`config.mk`:
```
export PLATFORM = ihp-sg13g2
export DESIGN_NAME = pwm_duty_decoder_flat
export DESIGN_NICKNAME = d
export VERILOG_FILES = /design/src/rtl/light_pkg.sv /design/src/rtl/pwm_duty_decoder_if.sv /design/src/rtl/sync_ff.sv /design/src/rtl/pwm_duty_decoder.sv /design/src/flat_wrapper.sv
export SDC_FILE = /design/constraint.sdc
export NUM_CORES = 1
export LEC_CHECK = 0
export ABC_AREA = 1
export BUFFER_PORTS_ARGS = -buffer_cell sg13g2_buf_2
export CAP_MARGIN = 20
export CORE_MARGIN = 20
export CORE_UTILIZATION = 45
export CTS_CLUSTER_DIAMETER = 200
export DETAILED_ROUTE_END_ITERATION = 16
export MAX_ROUTING_LAYER = Metal4
export PLACE_DENSITY = 0.67
export SYNTH_ARGS = -nofsm -noshare
export SYNTH_HDL_FRONTEND = slang
export SYNTH_SLANG_ARGS = --single-unit
```
`constraint.sdc`:
```
create_clock -name clk -period 1.7 [get_ports clk]
set_clock_uncertainty 0.05 [all_clocks]
set_input_delay 0.34 -clock clk [delete_from_list [all_inputs] [get_ports clk]]
set_output_delay 0.34 -clock clk [all_outputs]
set_load 0.03 [all_outputs]
```
`src/rtl/light_pkg.sv`:
```
// Shared tail-light constants: brightness level codes, dimming steps
// and the duty-to-level threshold map used by generators and decoders.
package light_pkg;

  localparam logic [2:0] LVL_OFF  = 3'd0;
  localparam logic [2:0] LVL_DIM  = 3'd1;
  localparam logic [2:0] LVL_LOW  = 3'd2;
  localparam logic [2:0] LVL_MID  = 3'd3;
  localparam logic [2:0] LVL_FULL = 3'd4;

  localparam int unsigned THR_DIM  = 2;
  localparam int unsigned THR_LOW  = 9;
  localparam int unsigned THR_MID  = 39;
  localparam int unsigned THR_FULL = 159;

  localparam logic [7:0] STEP_OFF  = 8'h00;
  localparam logic [7:0] STEP_DIM  = 8'h03;
  localparam logic [7:0] STEP_LOW  = 8'h0F;
  localparam logic [7:0] STEP_MID  = 8'h3F;
  localparam logic [7:0] STEP_FULL = 8'hFF;

  // Thresholds are written for an 8-bit period; rescale by shifting.
  function automatic int unsigned thr_scale(
    input int unsigned base,
    input int          bits
  );
    if (bits >= 8) return base << (bits - 8);
    return base >> (8 - bits);
  endfunction

  function automatic logic [2:0] duty_level(
    input int unsigned d,
    input int          bits
  );
    int unsigned t0;
    int unsigned t1;
    int unsigned t2;
    int unsigned t3;
    logic [2:0]  lv;
    t0 = thr_scale(THR_DIM, bits);
    t1 = thr_scale(THR_LOW, bits);
    t2 = thr_scale(THR_MID, bits);
    t3 = thr_scale(THR_FULL, bits);
    lv = LVL_FULL;
    unique case (1'b1)
      (d < t0):             lv = LVL_OFF;
      (d >= t0 && d < t1):  lv = LVL_DIM;
      (d >= t1 && d < t2):  lv = LVL_LOW;
      (d >= t2 && d < t3):  lv = LVL_MID;
      default:              lv = LVL_FULL;
    endcase
    return lv;
  endfunction

endpackage

```
`src/rtl/pwm_duty_decoder_if.sv`:
```
// Bundle between a PWM line under test and its duty decoder:
// the measured line plus the decoded duty/level/valid/locked results.
interface pwm_duty_decoder_if #(
  parameter int PERIOD_BITS = 8
);

  logic                   pwm_in;
  logic [PERIOD_BITS-1:0] duty;
  logic [2:0]             level;
  logic                   valid;
  logic                   locked;

  modport master (
    output pwm_in,
    input  duty,
    input  level,
    input  valid,
    input  locked
  );

  modport slave (
    input  pwm_in,
    output duty,
    output level,
    output valid,
    output locked
  );

endinterface

```
`src/rtl/sync_ff.sv`:
```
// Generic multi-flop synchroniser with synchronous clear,
// shared by PWM read-back and push-button inputs.
module sync_ff #(
  parameter int STAGES = 2
) (
  input  logic clk,
  input  logic reset,
  input  logic d_i,
  output logic q_o
);

  logic [STAGES-1:0] sh_q;

  always_ff @(posedge clk) begin
    if (reset) begin
      sh_q <= '0;
    end else begin
      sh_q <= {sh_q[STAGES-2:0], d_i};
    end
  end

  assign q_o = sh_q[STAGES-1];

endmodule

```
`src/rtl/pwm_duty_decoder.sv`:
```
// Measures high time of one PWM line over rise-aligned windows of
// 2^PERIOD_BITS cycles; static lines are reported by a hunt timeout.
module pwm_duty_decoder
  import light_pkg::*;
#(
  parameter int PERIOD_BITS = 8,
  parameter int SYNC_STAGES = 2
) (
  input  logic              clk,
  input  logic              reset,
  pwm_duty_decoder_if.slave bus
);

  localparam int N = PERIOD_BITS;

  localparam logic [0:0] ST_HUNT = 1'b0;
  localparam logic [0:0] ST_MEAS = 1'b1;

  localparam logic [N-1:0] WLAST = '1;

  logic         s;
  logic         s_d_q;
  logic         rise;
  logic [0:0]   state_q, state_d;
  logic [N-1:0] wcnt_q, wcnt_d;
  logic [N:0]   hcnt_q, hcnt_d;
  logic [N:0]   hsum;
  logic         norise_q, norise_d;
  logic [N-1:0] duty_q, duty_d;
  logic [2:0]   level_q, level_d;
  logic         valid_q, valid_d;

  sync_ff #(
    .STAGES (SYNC_STAGES)
  ) u_sync (
    .clk   (clk),
    .reset (reset),
    .d_i   (bus.pwm_in),
    .q_o   (s)
  );

  assign rise = s & ~s_d_q;

  always_comb begin
    state_d  = state_q;
    wcnt_d   = wcnt_q + N'(1);
    hcnt_d   = hcnt_q;
    norise_d = norise_q;
    duty_d   = duty_q;
    valid_d  = 1'b0;
    // wcnt==0 in MEAS is the first cycle of a follow-on window
    hsum = (wcnt_q == '0) ? (N+1)'(s)
                          : hcnt_q + (N+1)'(s);
    unique case (state_q)
      ST_HUNT: begin
        if (rise) begin
          state_d  = ST_MEAS;
          wcnt_d   = N'(1);
          hcnt_d   = (N+1)'(1);
          norise_d = 1'b0;
        end else if (wcnt_q == WLAST) begin
          valid_d = 1'b1;
          duty_d  = s ? '1 : '0;
        end
      end
      default: begin
        hcnt_d = hsum;
        if (wcnt_q == '0) begin
          norise_d = ~rise;
        end
        if (wcnt_q == WLAST) begin
          valid_d = 1'b1;
          duty_d  = hsum[N] ? '1 : hsum[N-1:0];
          if (norise_d) begin
            state_d = ST_HUNT;
          end
        end
      end
    endcase
    level_d = duty_level(32'(duty_d), N);
  end

  always_ff @(posedge clk) begin
    if (reset) begin
      s_d_q    <= 1'b0;
      state_q  <= ST_HUNT;
      wcnt_q   <= '0;
      hcnt_q   <= '0;
      norise_q <= 1'b0;
      duty_q   <= '0;
      level_q  <= LVL_OFF;
      valid_q  <= 1'b0;
    end else begin
      s_d_q    <= s;
      state_q  <= state_d;
      wcnt_q   <= wcnt_d;
      hcnt_q   <= hcnt_d;
      norise_q <= norise_d;
      duty_q   <= duty_d;
      level_q  <= level_d;
      valid_q  <= valid_d;
    end
  end

  assign bus.duty   = duty_q;
  assign bus.level  = level_q;
  assign bus.valid  = valid_q;
  assign bus.locked = (state_q == ST_MEAS);

endmodule

```
`src/flat_wrapper.sv`:
```
// flat-port wrapper written by rule: the top's interface ports become plain ports
module pwm_duty_decoder_flat import light_pkg::*;
#(
  parameter int PERIOD_BITS = 8,
  parameter int SYNC_STAGES = 2
)
  (clk, reset, bus_pwm_in, bus_duty, bus_level, bus_valid, bus_locked);
  pwm_duty_decoder_if #(.PERIOD_BITS(PERIOD_BITS)) bus_i ();
  input  logic clk;
  input  logic reset;
  input wire logic [$bits(bus_i.pwm_in)-1:0] bus_pwm_in;
  output wire logic [$bits(bus_i.duty)-1:0] bus_duty;
  output wire logic [$bits(bus_i.level)-1:0] bus_level;
  output wire logic [$bits(bus_i.valid)-1:0] bus_valid;
  output wire logic [$bits(bus_i.locked)-1:0] bus_locked;
  assign bus_i.pwm_in = bus_pwm_in;
  assign bus_duty = bus_i.duty;
  assign bus_level = bus_i.level;
  assign bus_valid = bus_i.valid;
  assign bus_locked = bus_i.locked;
  pwm_duty_decoder #(.PERIOD_BITS(PERIOD_BITS), .SYNC_STAGES(SYNC_STAGES)) u_core (.clk(clk), .reset(reset), .bus(bus_i));
endmodule
```
==> results of run 1 <==
area by class of cell:
type / count / area (sq um) / share of cell area
Sequential cell: 34 / 1670 / 0.386
Multi-Input combinational cell: 174 / 1600 / 0.369
Timing Repair Buffer: 58 / 474 / 0.109
Tie cell: 34 / 247 / 0.0570
Inverter: 32 / 174 / 0.0403
Clock buffer: 9 / 131 / 0.0302
Clock inverter: 6 / 32.7 / 0.00755
through the flow:
stage               setup WS [ns]  power [mW]   util  TNS, ns
floorplan                  0.0738        1.20      -        0
global placement          -0.0153        1.24  0.552  -0.0153
detailed placement         0.0112        1.24  0.552        0
CTS                       0.00305        1.64  0.587        0
global route               -0.219        1.70  0.599   -0.814
finish                    -0.0343        1.63  0.599  -0.0541
critical path, cell delays in order (launching register included):
cell and delay [ns]:
dfrbpq_2 0.20, nand2_2 0.07, nor3_2 0.10, nand3_1 0.12
nor3_2 0.15, nand3_1 0.11, nand3_1 0.06, buf_2 0.12
buf_1 0.09, nand2_1 0.05, nor2_1 0.09, nor2b_2 0.06
inv_1 0.06, a21oi_2 0.09, nor3_2 0.11, nor2b_2 0.05
nor2_1 0.04
cell usage in the layout (no fill, tap or decap), types with 8 or more instances in the layout:
| master | Yosys | routed |
|---|---|---|
| o21ai_1 | 10 | 10 |
| inv_1 | 32 | 38 |
| tiehi | 1 | 34 |
| nor2_1 | 38 | 32 |
| nand2_1 | 42 | 33 |
| nor3_1 | 12 | 11 |
| nand3_1 | 17 | 17 |
| nand2b_1 | 10 | 8 |
| buf_1 | 7 | 37 |
| a21oi_1 | 16 | 14 |
| nor2_2 | 2 | 8 |
| buf_4 | 1 | 9 |
| nand2_2 | 9 | 18 |
| buf_2 | 0 | 20 |
| dfrbpq_1 | 34 | 31 |
flip-flops by register name (all words and copies together), names as in the netlist:
register	cells
u_core.s_d_q	1
u_core.bus.duty	8
u_core.hcnt_q	9
u_core.wcnt_q	8
u_core.bus.level	3
u_core.bus.valid	1
u_core.bus.locked	1
u_core.norise_q	1
u_core.u_sync.sh_q	2
worst paths after layout:
path / endpoint / slack, ns / cells after the start
worst max-delay path: u_core.bus.level[0] / -0.03 / 16
worst min-delay path: u_core.u_sync.sh_q[1] / 0.21 / 1
worst max register to register: u_core.bus.level[0] / -0.03 / 16
worst min register to register: u_core.u_sync.sh_q[1] / 0.21 / 1
layer usage:
layer,global-route usage,wire [um],vias to the layer above
Metal5,-,0,-
Metal4,0,89,0
Metal1,-,-,969
Metal3,0.0876,2720,19
Metal2,0.140,3160,733
what timing repair did:
item	CTS	global route
setup buffers	9	5
hold buffers	0	0
pin swaps	2	12
setup endpoints to repair	2	8
cloned	0	0
resized for setup	7	21
power breakdown:
| part | switching (mW) | internal, mW |
|---|---|---|
| Sequential | 0.00737 | 1.11 |
| Clock | 0.191 | 0.204 |
| Combinational | 0.0784 | 0.0468 |
kinds of logic after synthesis:
kind of cell,share of synthesized area
other,0.00212
flip-flops,0.487
buffers and inverters,0.0700
AO/OA/AOI/OAI,0.0784
AND/OR/NAND/NOR,0.363
==> summary by stage, run 1 <==
Run status
The flow ran to the end, but the final reports show violations. The checks that failed: setup timing.

STA
Counting I/O delays and the setup requirement, the final critical path takes 1.73 ns. The worst relative slew slack is 0.901. The max-slew violation count was 0. The number of max-fanout violations in the final report is 0. Setup repair after global routing could not meet its margin everywhere. After layout, the worst setup slack is -0.0343 ns.

The final hold violation count was 0. The maximum clock frequency is 577 MHz. Setup violations remaining at the end of the flow were counted as 2.

The share of the clock period used by the worst path after layout is 1.02. For the pin with the worst max-slew slack, the measured transition is 0.247 ns. Final hold analysis gives a worst-case slack of 0.210 ns.

Finish
The count of cells in the finished layout, fillers not included, comes to 347. The post-route cell area is 4330 sq um. The area growth from synthesis to layout is 26.4%. After filler insertion, the fill cell instance count of the layout stands at 408. The antenna diode instance count is 0. The final layout contains 346 nets. The fraction of layout instances using a drive strength above 1 is 0.210.

Run
The max capacitance violation total is 0.

Synthesis
After synthesis, the netlist uses 22 different library cells. The synthesized instance count is 249. The sequential element share of the synthesized area is 0.487. After synthesis the netlist holds a flip-flop and latch count of 34. By area the synthesized netlist is led by dfrbpq_1 49%, nand2_1 8.9%, nor2_1 8.1%. After synthesis, the mean cell area works out to 13.7 sq um.

The area share of the largest cell type after synthesis is 0.487. The cell taking the most area after synthesis is dfrbpq_1. For this run, the number of Yosys warnings is 1. The commonest cells after synthesis are 42 x nand2_1, 38 x nor2_1, 34 x dfrbpq_1, 32 x inv_1, 17 x nand3_1.

The most instantiated library cell after synthesis is nand2_1. The most used flip-flop cell after synthesis is dfrbpq_1. The synthesized netlist occupies a cell area of 3420 sq um.

Min path
The worst hold path belongs to the class reg2reg. The startpoint of the worst hold path is u_core.u_sync.sh_q[0].

Floorplanning
The number of top-level pins is 16. The number of placement rows is 22. Measured along the x axis, the die boundary spans 127 um. The tap cell count is 0. The die is 127 um tall. The initial utilization of the core area, before any placement, comes to 0.474. The area of the core is 7220 sq um.

The floorplan step defined a die boundary enclosing 16,200 sq um.

Clock network
The clock reaches the later pin of the worst-skew pair after 0.23 ns. The total number of clock tree sinks is 34. The TritonCTS clock tree is done. CTS built an H-tree with a depth of 3. Buffers inserted during clock tree synthesis total 9.

CTS placed an instance of buf_4 at the clock tree root. The clock-pin slew on the worst setup and hold paths is 0.04 ns. The clock passes through at most 2 buffers.

Place
The number of placed instances, taps included, is 322. The port buffer count is 15. The detailed placer's ending HPWL is 4500 um. The cell area after placement is 3990 sq um. The routability-driven placement congestion ratio is 0.594.

Global routing
In the global route stage, overall resource usage came out at 0.0770. Entering global routing, the biggest net connects 9 pins. The via count of the first global-routing pass came to 1,769.

The first global-routing pass estimated 9840 um of wire. Global routing finished with a remaining overflow of 0. The initial antenna violation count is 0.

Critical path
Of all nets on the critical path, the largest fanout is 8. The worst setup path is of the reg2reg kind. In this run the worst setup path begins at u_core.hcnt_q[0]. Data on the critical path is required at its endpoint by 1.76 ns. The worst setup path is captured at a flip-flop.

The worst setup path is launched from a flip-flop. The worst path arrival time is 1.79 ns. The startpoint of the worst-slack reg-to-reg timing path is u_core.hcnt_q[0].

Route
The total wire length after detailed routing is 5970 um. The first TritonRoute pass finished after 4 iterations. After the first detailed-routing iteration, the DRC count stood at 63. The count of antenna-violating nets left after detailed routing is 0. The remaining design rule violation count is 0. The average vias per placed instance is 4.96.

The final route contains 1,721 vias. The wire length per cell is 17.2 um.

Pwr
VDD sags by at most 3.11 mV. The power density over the cells is 378 nW/um^2. For this design the static power due to leakage is 196 nW.
(Power assumes the default switching activity.)
==> run 2, diff against run 1 <==
--- a/config.mk
+++ b/config.mk
@@ -5,15 +5,15 @@
 export SDC_FILE = /design/constraint.sdc
 export NUM_CORES = 1
 export LEC_CHECK = 0
-export ABC_AREA = 1
 export BUFFER_PORTS_ARGS = -buffer_cell sg13g2_buf_2
 export CAP_MARGIN = 20
-export CORE_MARGIN = 20
+export CORE_ASPECT_RATIO = 2
+export CORE_MARGIN = 25
 export CORE_UTILIZATION = 45
 export CTS_CLUSTER_DIAMETER = 200
 export DETAILED_ROUTE_END_ITERATION = 16
 export MAX_ROUTING_LAYER = Metal4
-export PLACE_DENSITY = 0.67
+export PLACE_DENSITY = 0.66
 export SYNTH_ARGS = -nofsm -noshare
 export SYNTH_HDL_FRONTEND = slang
 export SYNTH_SLANG_ARGS = --single-unit
==> constraint.sdc (replaced) <==
create_clock -name clk -period 1.5 [get_ports clk]
set_clock_uncertainty 0.05 [all_clocks]
set_input_delay 0.3 -clock clk [delete_from_list [all_inputs] [get_ports clk]]
set_output_delay 0.3 -clock clk [all_outputs]
set_load 0.03 [all_outputs]
==> summary by stage, run 2 <==
STA
The slew of the pin with the lowest slew margin is 0.249 ns (was 0.247 ns). The share of the clock period used by the worst path after layout is 1.02 (about the same). The worst relative slew slack is 0.901 (about the same). The number of max-fanout violations in the final report came to 0 (unchanged).

The sum of negative setup slack is -0.0445 ns (was -0.0541 ns). The final setup violation count was 2 (unchanged). The minimum setup slack in the final design came to -0.0336 ns (was -0.0343 ns).

The max-slew violation count is 0 (unchanged). Setup repair after global routing missed its margin: yes (unchanged). The maximum clock frequency came to 652 MHz (was 577 MHz). The final critical delay including setup and external delays was 1.53 ns (was 1.73 ns). The final hold violation count is 0 (unchanged).

Global routing
The first-pass GRT wire length came to 12,000 um (was 9840 um). The initial antenna violation count was 0 (unchanged). The via count of the first global-routing pass is 1,860 (was 1,769). The maximum number of pins on one net before global-route repair came to 9 (unchanged).

The total global routing overflow is 0 (unchanged). The global router's overall resource usage was 0.0783 (was 0.0770).

Route
The remaining design rule violation count is 0 (unchanged). The wire length on Metal4 is 769 um (was 89 um). The average vias per placed instance came to 5.59 (was 4.96). The total number of vias is 2,017 (was 1,721). The number of iterations in the first detailed-routing pass was 4 (unchanged).

The starting DRC count in detailed routing was 173 (was 63). The total wire length after detailed routing is 7600 um (was 5970 um). The detailed-routing wirelength on Metal2 is 4630 um (was 3160 um). The wire length per cell is 21.0 um (was 17.2 um).

The count of antenna-violating nets left after detailed routing is 0 (unchanged). The Metal3 wirelength from detailed routing is 2200 um (was 2720 um).

Clock network
The insertion delay to the later sink of the worst-skew pair is 0.23 ns (about the same). The clock-pin slew on the worst setup and hold paths is 0.04 ns (about the same). The number of buffers created by CTS was 9 (unchanged). The maximum count of clock buffers along a single path is 2 (unchanged). The cell at the root of the clock tree is buf_4 (unchanged).

The TritonCTS clock tree is done (unchanged). The deepest level of the CTS H-tree is 3 (unchanged). The total number of clock tree sinks is 34 (unchanged).

Finish
Most frequent cells in the layout: 44 x buf_1, 34 x tiehi, 30 x nor2_1, 30 x buf_2, 29 x dfrbpq_1 (was 38 x inv_1, 37 x buf_1, 34 x tiehi, 33 x nand2_1, 32 x nor2_1). The fraction of layout instances using a drive strength above 1 is 0.158 (was 0.210). The most frequent standard cell in the layout excluding fill and tap cells is buf_1 (was inv_1). The number of flip-flops in the largest register came to 9 (unchanged). The final net count is 360 (was 346). The fill cell total of the finished layout was 474 (was 408). The number of standard cells in the layout, taps in and fillers out is 361 (was 347). The area growth from synthesis to layout is 26.3% (was 26.4%). The register ranked first by flip-flop count is u_core.hcnt_q (unchanged). The post-route cell area came to 4650 sq um (was 4330 sq um). The antenna diode instance count is 0 (unchanged).

Floorplanning
The tap cell count is 0 (unchanged). The vertical die dimension is 178 um (was 127 um). The number of top-level pins came to 16 (unchanged). The die width is 114 um (was 127 um). The area of the core is 7900 sq um (was 7220 sq um). The number of placement rows was 33 (was 22). The starting density of the core is 0.466 (was 0.474). The area of the die is 20,300 sq um (was 16,200 sq um).

Synthesis
The primary flip-flop cell chosen by synthesis mapping is dfrbpq_1 (unchanged). Most numerous cell types in the synthesized netlist: 34 x dfrbpq_1, 33 x nor2_1, 21 x a21oi_1, 20 x o21ai_1, 17 x inv_1 (was 42 x nand2_1, 38 x nor2_1, 34 x dfrbpq_1, 32 x inv_1, 17 x nand3_1). The number of distinct standard cells referenced by the synthesized netlist is 30 (was 22). The synthesized cell area was 3680 sq um (was 3420 sq um).

The synthesized instance count is 246 (was 249). Cell types with the largest area share after synthesis: dfrbpq_1 45%, nor2_1 6.5%, a21oi_1 5.2% (was dfrbpq_1 49%, nand2_1 8.9%, nor2_1 8.1%). The area share of the largest cell type after synthesis is 0.452 (was 0.487).

The cell taking the most area after synthesis was dfrbpq_1 (unchanged). The most instantiated library cell after synthesis is dfrbpq_1 (was nand2_1). The average size of a mapped cell is 15.0 sq um (was 13.7 sq um). The number of synthesized register bits is 34 (unchanged).

The sequential element share of the synthesized area is 0.452 (was 0.487). The number of synthesis warnings is 1 (unchanged).

Place
The cell area after placement is 4410 sq um (was 3990 sq um). The routability-driven placement congestion ratio is 0.584 (was 0.594). The total instance count after detailed placement is 341 (was 322). The detailed placer's ending HPWL is 6180 um (was 4500 um). The port buffer count is 15 (unchanged).

Critical path
The worst path arrival time is 1.57 ns (was 1.79 ns). The worst reg-to-reg path cell count is 9 (was 16). The sort of element at the end of the critical path is a flip-flop (unchanged). The critical path class is reg2reg (unchanged). The maximum fanout along the worst path is 7 (was 8). The kind of start point of the critical path is a flip-flop (unchanged). The critical path data required time was 1.54 ns (was 1.76 ns).

Pwr
The clock network fraction of total power is 0.251 (was 0.242). The power density over the cells came to 387 nW/um^2 (was 378 nW/um^2). The leakage power figure is 215 nW (was 196 nW). The largest voltage drop on the vdd net was 3.20 mV (was 3.11 mV).

The share of total power in combinational logic is 0.055 (was 0.077). The fraction of power spent switching nets came to 0.162 (was 0.169). The switching power total is 0.291 mW (was 0.277 mW). The share of total power in sequential cells is 0.694 (was 0.681). The internal power summed over all cells is 1.51 mW (was 1.36 mW).

Min path
The hold-critical path depth was 2 (was 1). The class of the worst hold path is in2reg (was reg2reg).

Run status
Run status: complete, but fails checks (unchanged). Violated checks: setup timing (unchanged).

Run
The max capacitance violation total came to 0 (unchanged).
[run 2: final timing paths]
check	to	start	slack, ns
setup / recovery	u_core.bus.level[0]	u_core.wcnt_q[3]	-0.03
hold / removal	u_core.u_sync.sh_q[0]	bus_pwm_in	0.19
setup reg to reg	u_core.bus.level[0]	u_core.wcnt_q[3]	-0.03
hold reg to reg	u_core.u_sync.sh_q[1]	u_core.u_sync.sh_q[0]	0.22
[run 2: repair_timing]
action	4_1_cts	5_1_grt
resized for setup	5	11
setup buffers	2	6
pin swaps	6	11
setup endpoints to repair	2	4
hold buffers	0	0
[run 2: cells by family after synthesis]
| family | synth area share |
|---|---|
| buffers and inverters | 0.0532 |
| DFF | 0.452 |
| and+or+nand+nor | 0.284 |
| xor gates and xnor gates | 0.0512 |
| AOI/OAI and AO/OA | 0.153 |
| muxes | 0.00493 |
| other | 0.00197 |
[run 2: layout make-up]
cell class | count | area (sq um) | area share
multi-input combinational | 185 | 1830 | 0.394
sequential | 34 | 1670 | 0.360
timing repair buffer | 76 | 639 | 0.137
tie | 34 | 247 | 0.0531
clock buffer | 9 | 131 | 0.0281
inverter | 17 | 92.5 | 0.0199
clock inverter | 6 | 32.7 | 0.00702
[run 2: per-stage QoR]
stage | setup WS (ns) | power, mW | hold WS [ns] | utilization
3_3_place_gp | -0.0128 | 1.35 | 0.214 | 0.558
6_report | -0.0336 | 1.80 | 0.189 | 0.588
4_1_cts | -0.0142 | 1.81 | 0.182 | 0.583
3_5_place_dp | -0.0334 | 1.35 | 0.209 | 0.558
2_1_floorplan | -0.0376 | 1.32 | 0.196 | -
5_1_grt | -0.128 | 1.87 | 0.162 | 0.588
[run 2: worst max-delay path, stage by stage (launching register included)]
cell	delay (ns)
dfrbpq_2	0.19
buf_2	0.13
nor4_2	0.19
buf_1	0.14
nand3_1	0.14
o21ai_1	0.07
a221oi_1	0.12
or2_1	0.13
mux2_1	0.12
a221oi_1	0.13
[run 2: metal layers]
layer / global-route usage / part of all wire / vias to the layer above
Metal1: - / - / 1074
Metal2: 0.178 / 0.61 / 862
Metal3: 0.0607 / 0.29 / 81
Metal4: 0.00141 / 0.10 / 0
Metal5: - / 0 / -
[run 2: power groups by stage]
stage                     sequential, mW  clock (mW)  combinational, mW
after floorplan                     1.26           0             0.0574
after global placement              1.26           0             0.0935
after detailed placement            1.26           0             0.0931
after CTS                           1.25       0.469             0.0937
after global routing                1.25       0.512              0.110
final                               1.25       0.452             0.0985
==> run 3, diff against run 2 <==
--- a/config.mk
+++ b/config.mk
@@ -16,4 +16,5 @@
 export PLACE_DENSITY = 0.66
 export SYNTH_ARGS = -nofsm -noshare
 export SYNTH_HDL_FRONTEND = slang
+export SYNTH_HIERARCHICAL = 1
 export SYNTH_SLANG_ARGS = --single-unit
==> summary by stage, run 3 <==
Synthesis
The sequential element share of the synthesized area came to 0.445 (was 0.452). Most numerous cell types in the synthesized netlist: 37 x nor2_1, 34 x dfrbpq_1, 24 x o21ai_1, 18 x a21oi_1, 14 x nand2_1 (was 34 x dfrbpq_1, 33 x nor2_1, 21 x a21oi_1, 20 x o21ai_1, 17 x inv_1). The synthesized instance count was 253 (was 246).

The primary flip-flop cell chosen by synthesis mapping is dfrbpq_1 (unchanged). The synthesized cell area is 3740 sq um (was 3680 sq um). The cell taking the most area after synthesis is dfrbpq_1 (unchanged). Cell types with the largest area share after synthesis: dfrbpq_1 45%, nor2_1 7.2%, o21ai_1 5.8% (was dfrbpq_1 45%, nor2_1 6.5%, a21oi_1 5.2%). The area share of the largest cell type after synthesis came to 0.445 (was 0.452).

The most instantiated library cell after synthesis is nor2_1 (was dfrbpq_1). The number of synthesized register bits was 34 (unchanged). The average size of a mapped cell is 14.8 sq um (was 15.0 sq um). The number of distinct standard cells referenced by the synthesized netlist is 30 (unchanged). The number of synthesis warnings came to 5 (was 1).

Route
The average vias per placed instance is 5.88 (was 5.59). The Metal3 wirelength from detailed routing is 2590 um (was 2200 um). The count of antenna-violating nets left after detailed routing is 0 (unchanged). The total number of vias is 2,303 (was 2,017). The remaining design rule violation count is 0 (unchanged). The wire length on Metal4 is 1210 um (was 769 um).

The wire length per cell is 21.4 um (was 21.0 um). The starting DRC count in detailed routing is 222 (was 173). The total wire length after detailed routing is 8390 um (was 7600 um).

The detailed-routing wirelength on Metal2 came to 4600 um (was 4630 um). The number of iterations in the first detailed-routing pass is 4 (unchanged).

Clock network
The number of buffers inserted by hold repair at cts is 0 (unchanged). The maximum count of clock buffers along a single path is 2 (unchanged). The insertion delay to the later sink of the worst-skew pair came to 0.23 ns (about the same). The total number of clock tree sinks is 34 (unchanged). The clock-pin slew on the worst setup and hold paths is 0.05 ns (was 0.04 ns). The deepest level of the CTS H-tree is 3 (unchanged).

The number of buffers created by CTS came to 9 (unchanged). The TritonCTS clock tree is done (unchanged). The cell at the root of the clock tree is buf_4 (unchanged).

Floorplanning
The area of the core is 7960 sq um (was 7900 sq um). The die width was 114 um (about the same). The starting density of the core is 0.470 (was 0.466). The area of the die is 20,500 sq um (was 20,300 sq um). The number of top-level pins is 16 (unchanged). The vertical die dimension is 179 um (was 178 um). The tap cell count was 0 (unchanged). The number of placement rows was 33 (unchanged).

STA
The max-slew violation count is 0 (unchanged). The number of max-fanout violations in the final report is 0 (unchanged). The slew of the pin with the lowest slew margin is 0.250 ns (was 0.249 ns). The minimum setup slack in the final design is -0.0694 ns (was -0.0336 ns). The maximum clock frequency is 637 MHz (was 652 MHz). The worst relative slew slack is 0.900 (was 0.901). The final setup violation count is 3 (was 2).

The sum of negative setup slack is -0.108 ns (was -0.0445 ns). Setup repair after global routing missed its margin: yes (unchanged). The share of the clock period used by the worst path after layout is 1.05 (was 1.02). The final critical delay including setup and external delays is 1.57 ns (was 1.53 ns). The final hold violation count is 0 (unchanged).

Place
The port buffer count is 15 (unchanged). The routability-driven placement congestion ratio came to 0.551 (was 0.584). The total instance count after detailed placement is 360 (was 341). The cell area after placement is 4570 sq um (was 4410 sq um).

The detailed placer's ending HPWL is 6650 um (was 6180 um).

Global routing
The initial antenna violation count is 0 (unchanged). The total global routing overflow came to 0 (unchanged). The via count of the first global-routing pass was 2,074 (was 1,860). The first-pass GRT wire length is 13,300 um (was 12,000 um). The maximum number of pins on one net before global-route repair came to 9 (unchanged). The global router's overall resource usage is 0.0847 (was 0.0783).

Critical path
The critical path class is reg2reg (unchanged). The largest incremental delay on the critical path was 0.25 ns (was 0.19 ns). The kind of start point of the critical path is a flip-flop (unchanged).

The library cell appearing most often on the critical path was o21ai_1 (was a221oi_1). The critical-path cell with the highest stage delay is and4_1 (was dfrbpq_2). The maximum fanout along the worst path came to 6 (was 7).

The critical path data required time was 1.52 ns (was 1.54 ns). The sort of element at the end of the critical path is a flip-flop (unchanged). The worst path arrival time is 1.59 ns (was 1.57 ns). Cell chain of the critical path: and4_1, nand3_1, buf_4, buf_1, a21o_1, o21ai_1, or4_1, o21ai_1, a221oi_1 (was buf_2, nor4_2, buf_1, nand3_1, o21ai_1, a221oi_1, or2_1, mux2_1, a221oi_1).

Pwr
The power density over the cells came to 369 nW/um^2 (was 387 nW/um^2). The leakage power figure is 203 nW (was 215 nW). The total power draw is 1.84 mW (was 1.80 mW). The largest voltage drop on the vdd net is 4.06 mV (was 3.20 mV).

Finish
The final net count was 390 (was 360). The fraction of layout instances using a drive strength above 1 is 0.166 (was 0.158). The number of standard cells in the layout, taps in and fillers out is 392 (was 361). The area growth from synthesis to layout is 33.2% (was 26.3%). The most frequent standard cell in the layout excluding fill and tap cells was buf_1 (unchanged). The number of flip-flops in the largest register is 9 (unchanged).

The post-route cell area was 4980 sq um (was 4650 sq um). Most frequent cells in the layout: 72 x buf_1, 35 x nor2_1, 34 x tiehi, 29 x buf_2, 27 x dfrbpq_1 (was 44 x buf_1, 34 x tiehi, 30 x nor2_1, 30 x buf_2, 29 x dfrbpq_1). The fill cell total of the finished layout came to 457 (was 474). The register ranked first by flip-flop count was u_core/hcnt_q (was u_core.hcnt_q).

The antenna diode instance count is 0 (unchanged).

Min path
The class of the worst hold path is in2reg (unchanged).

Run status
Violated checks: setup timing (unchanged). Run status: complete, but fails checks (unchanged).

Run
The max capacitance violation total is 0 (unchanged).
[run 3: cell types whose count changed after synthesis, moves of 5 or more]
cell / previous run / this run
a21o_1: 1 / 9
and3_1: 7 / 2
inv_1: 17 / 8
nor3_1: 3 / 11
nor4_1: 0 / 9
[run 3: layer usage]
layer	track usage	share of wire	up-vias
Metal3	0.0666	0.31	138
Metal1	-	-	1172
Metal4	0.00580	0.14	0
Metal5	-	0	-
Metal2	0.187	0.55	993
[run 3: worst paths after layout]
path	cells past startpoint	endpoint	slack [ns]	from
setup / recovery	9	u_core/bus.level[0]	-0.07	u_core/wcnt_q[6]
hold / removal	2	u_core/u_sync/sh_q[0]	0.17	bus_pwm_in
setup reg to reg	9	u_core/bus.level[0]	-0.07	u_core/wcnt_q[6]
hold reg to reg	1	u_core/u_sync/sh_q[1]	0.24	u_core/u_sync/sh_q[0]
[run 3: critical path: cells and delay by family (launching register included)]
family | cells | cell delay (ns)
flops | 1 | 0.22
compound gates | 4 | 0.45
buf+inv | 2 | 0.18
simple gates | 3 | 0.51
[run 3: cells by family (layout without fill, tap and decap cells)]
logic type / count (synthesis) / after routing / share of synthesized area
and+or+nand+nor: 125 / 125 / 0.302
AOI/OAI and AO/OA: 64 / 64 / 0.175
other: 2 / 34 / 0.00388
buffers and inverters: 18 / 125 / 0.0335
xor gates and xnor gates: 9 / 9 / 0.0349
DFF: 34 / 34 / 0.445
muxes: 1 / 1 / 0.00485
[run 3: area by class of cell]
| cell class | instances | area (sq um) | share of cell area |
|---|---|---|---|
| Multi-Input combinational cell | 199 | 2050 | 0.412 |
| Sequential cell | 34 | 1680 | 0.337 |
| Inverter | 8 | 43.5 | 0.00874 |
| Clock buffer | 10 | 138 | 0.0277 |
| Tie cell | 34 | 247 | 0.0495 |
| Clock inverter | 6 | 32.7 | 0.00655 |
| Timing Repair Buffer | 101 | 793 | 0.159 |
[run 3: metrics by stage]
stage | util | hold slack [ns] | setup slack [ns]
after floorplan | - | 0.193 | -0.0273
after global placement | 0.573 | 0.220 | -0.135
after detailed placement | 0.573 | 0.219 | -0.150
after CTS | 0.621 | 0.164 | -0.0287
after global routing | 0.626 | 0.147 | -0.151
final | 0.626 | 0.170 | -0.0694
[run 3: power breakdown]
group / total (mW) / internal, mW / switching (mW)
clock network: 0.470 / 0.239 / 0.231
logic: 0.116 / 0.0424 / 0.0733
registers: 1.25 / 1.24 / 0.00844
total: 1.84 / 1.52 / 0.313
[run 3: repair_timing]
action | CTS | global route
pin swaps | 17 | 5
setup buffers | 13 | 3
endpoints found under the setup margin | 3 | 11
resized for setup | 17 | 7
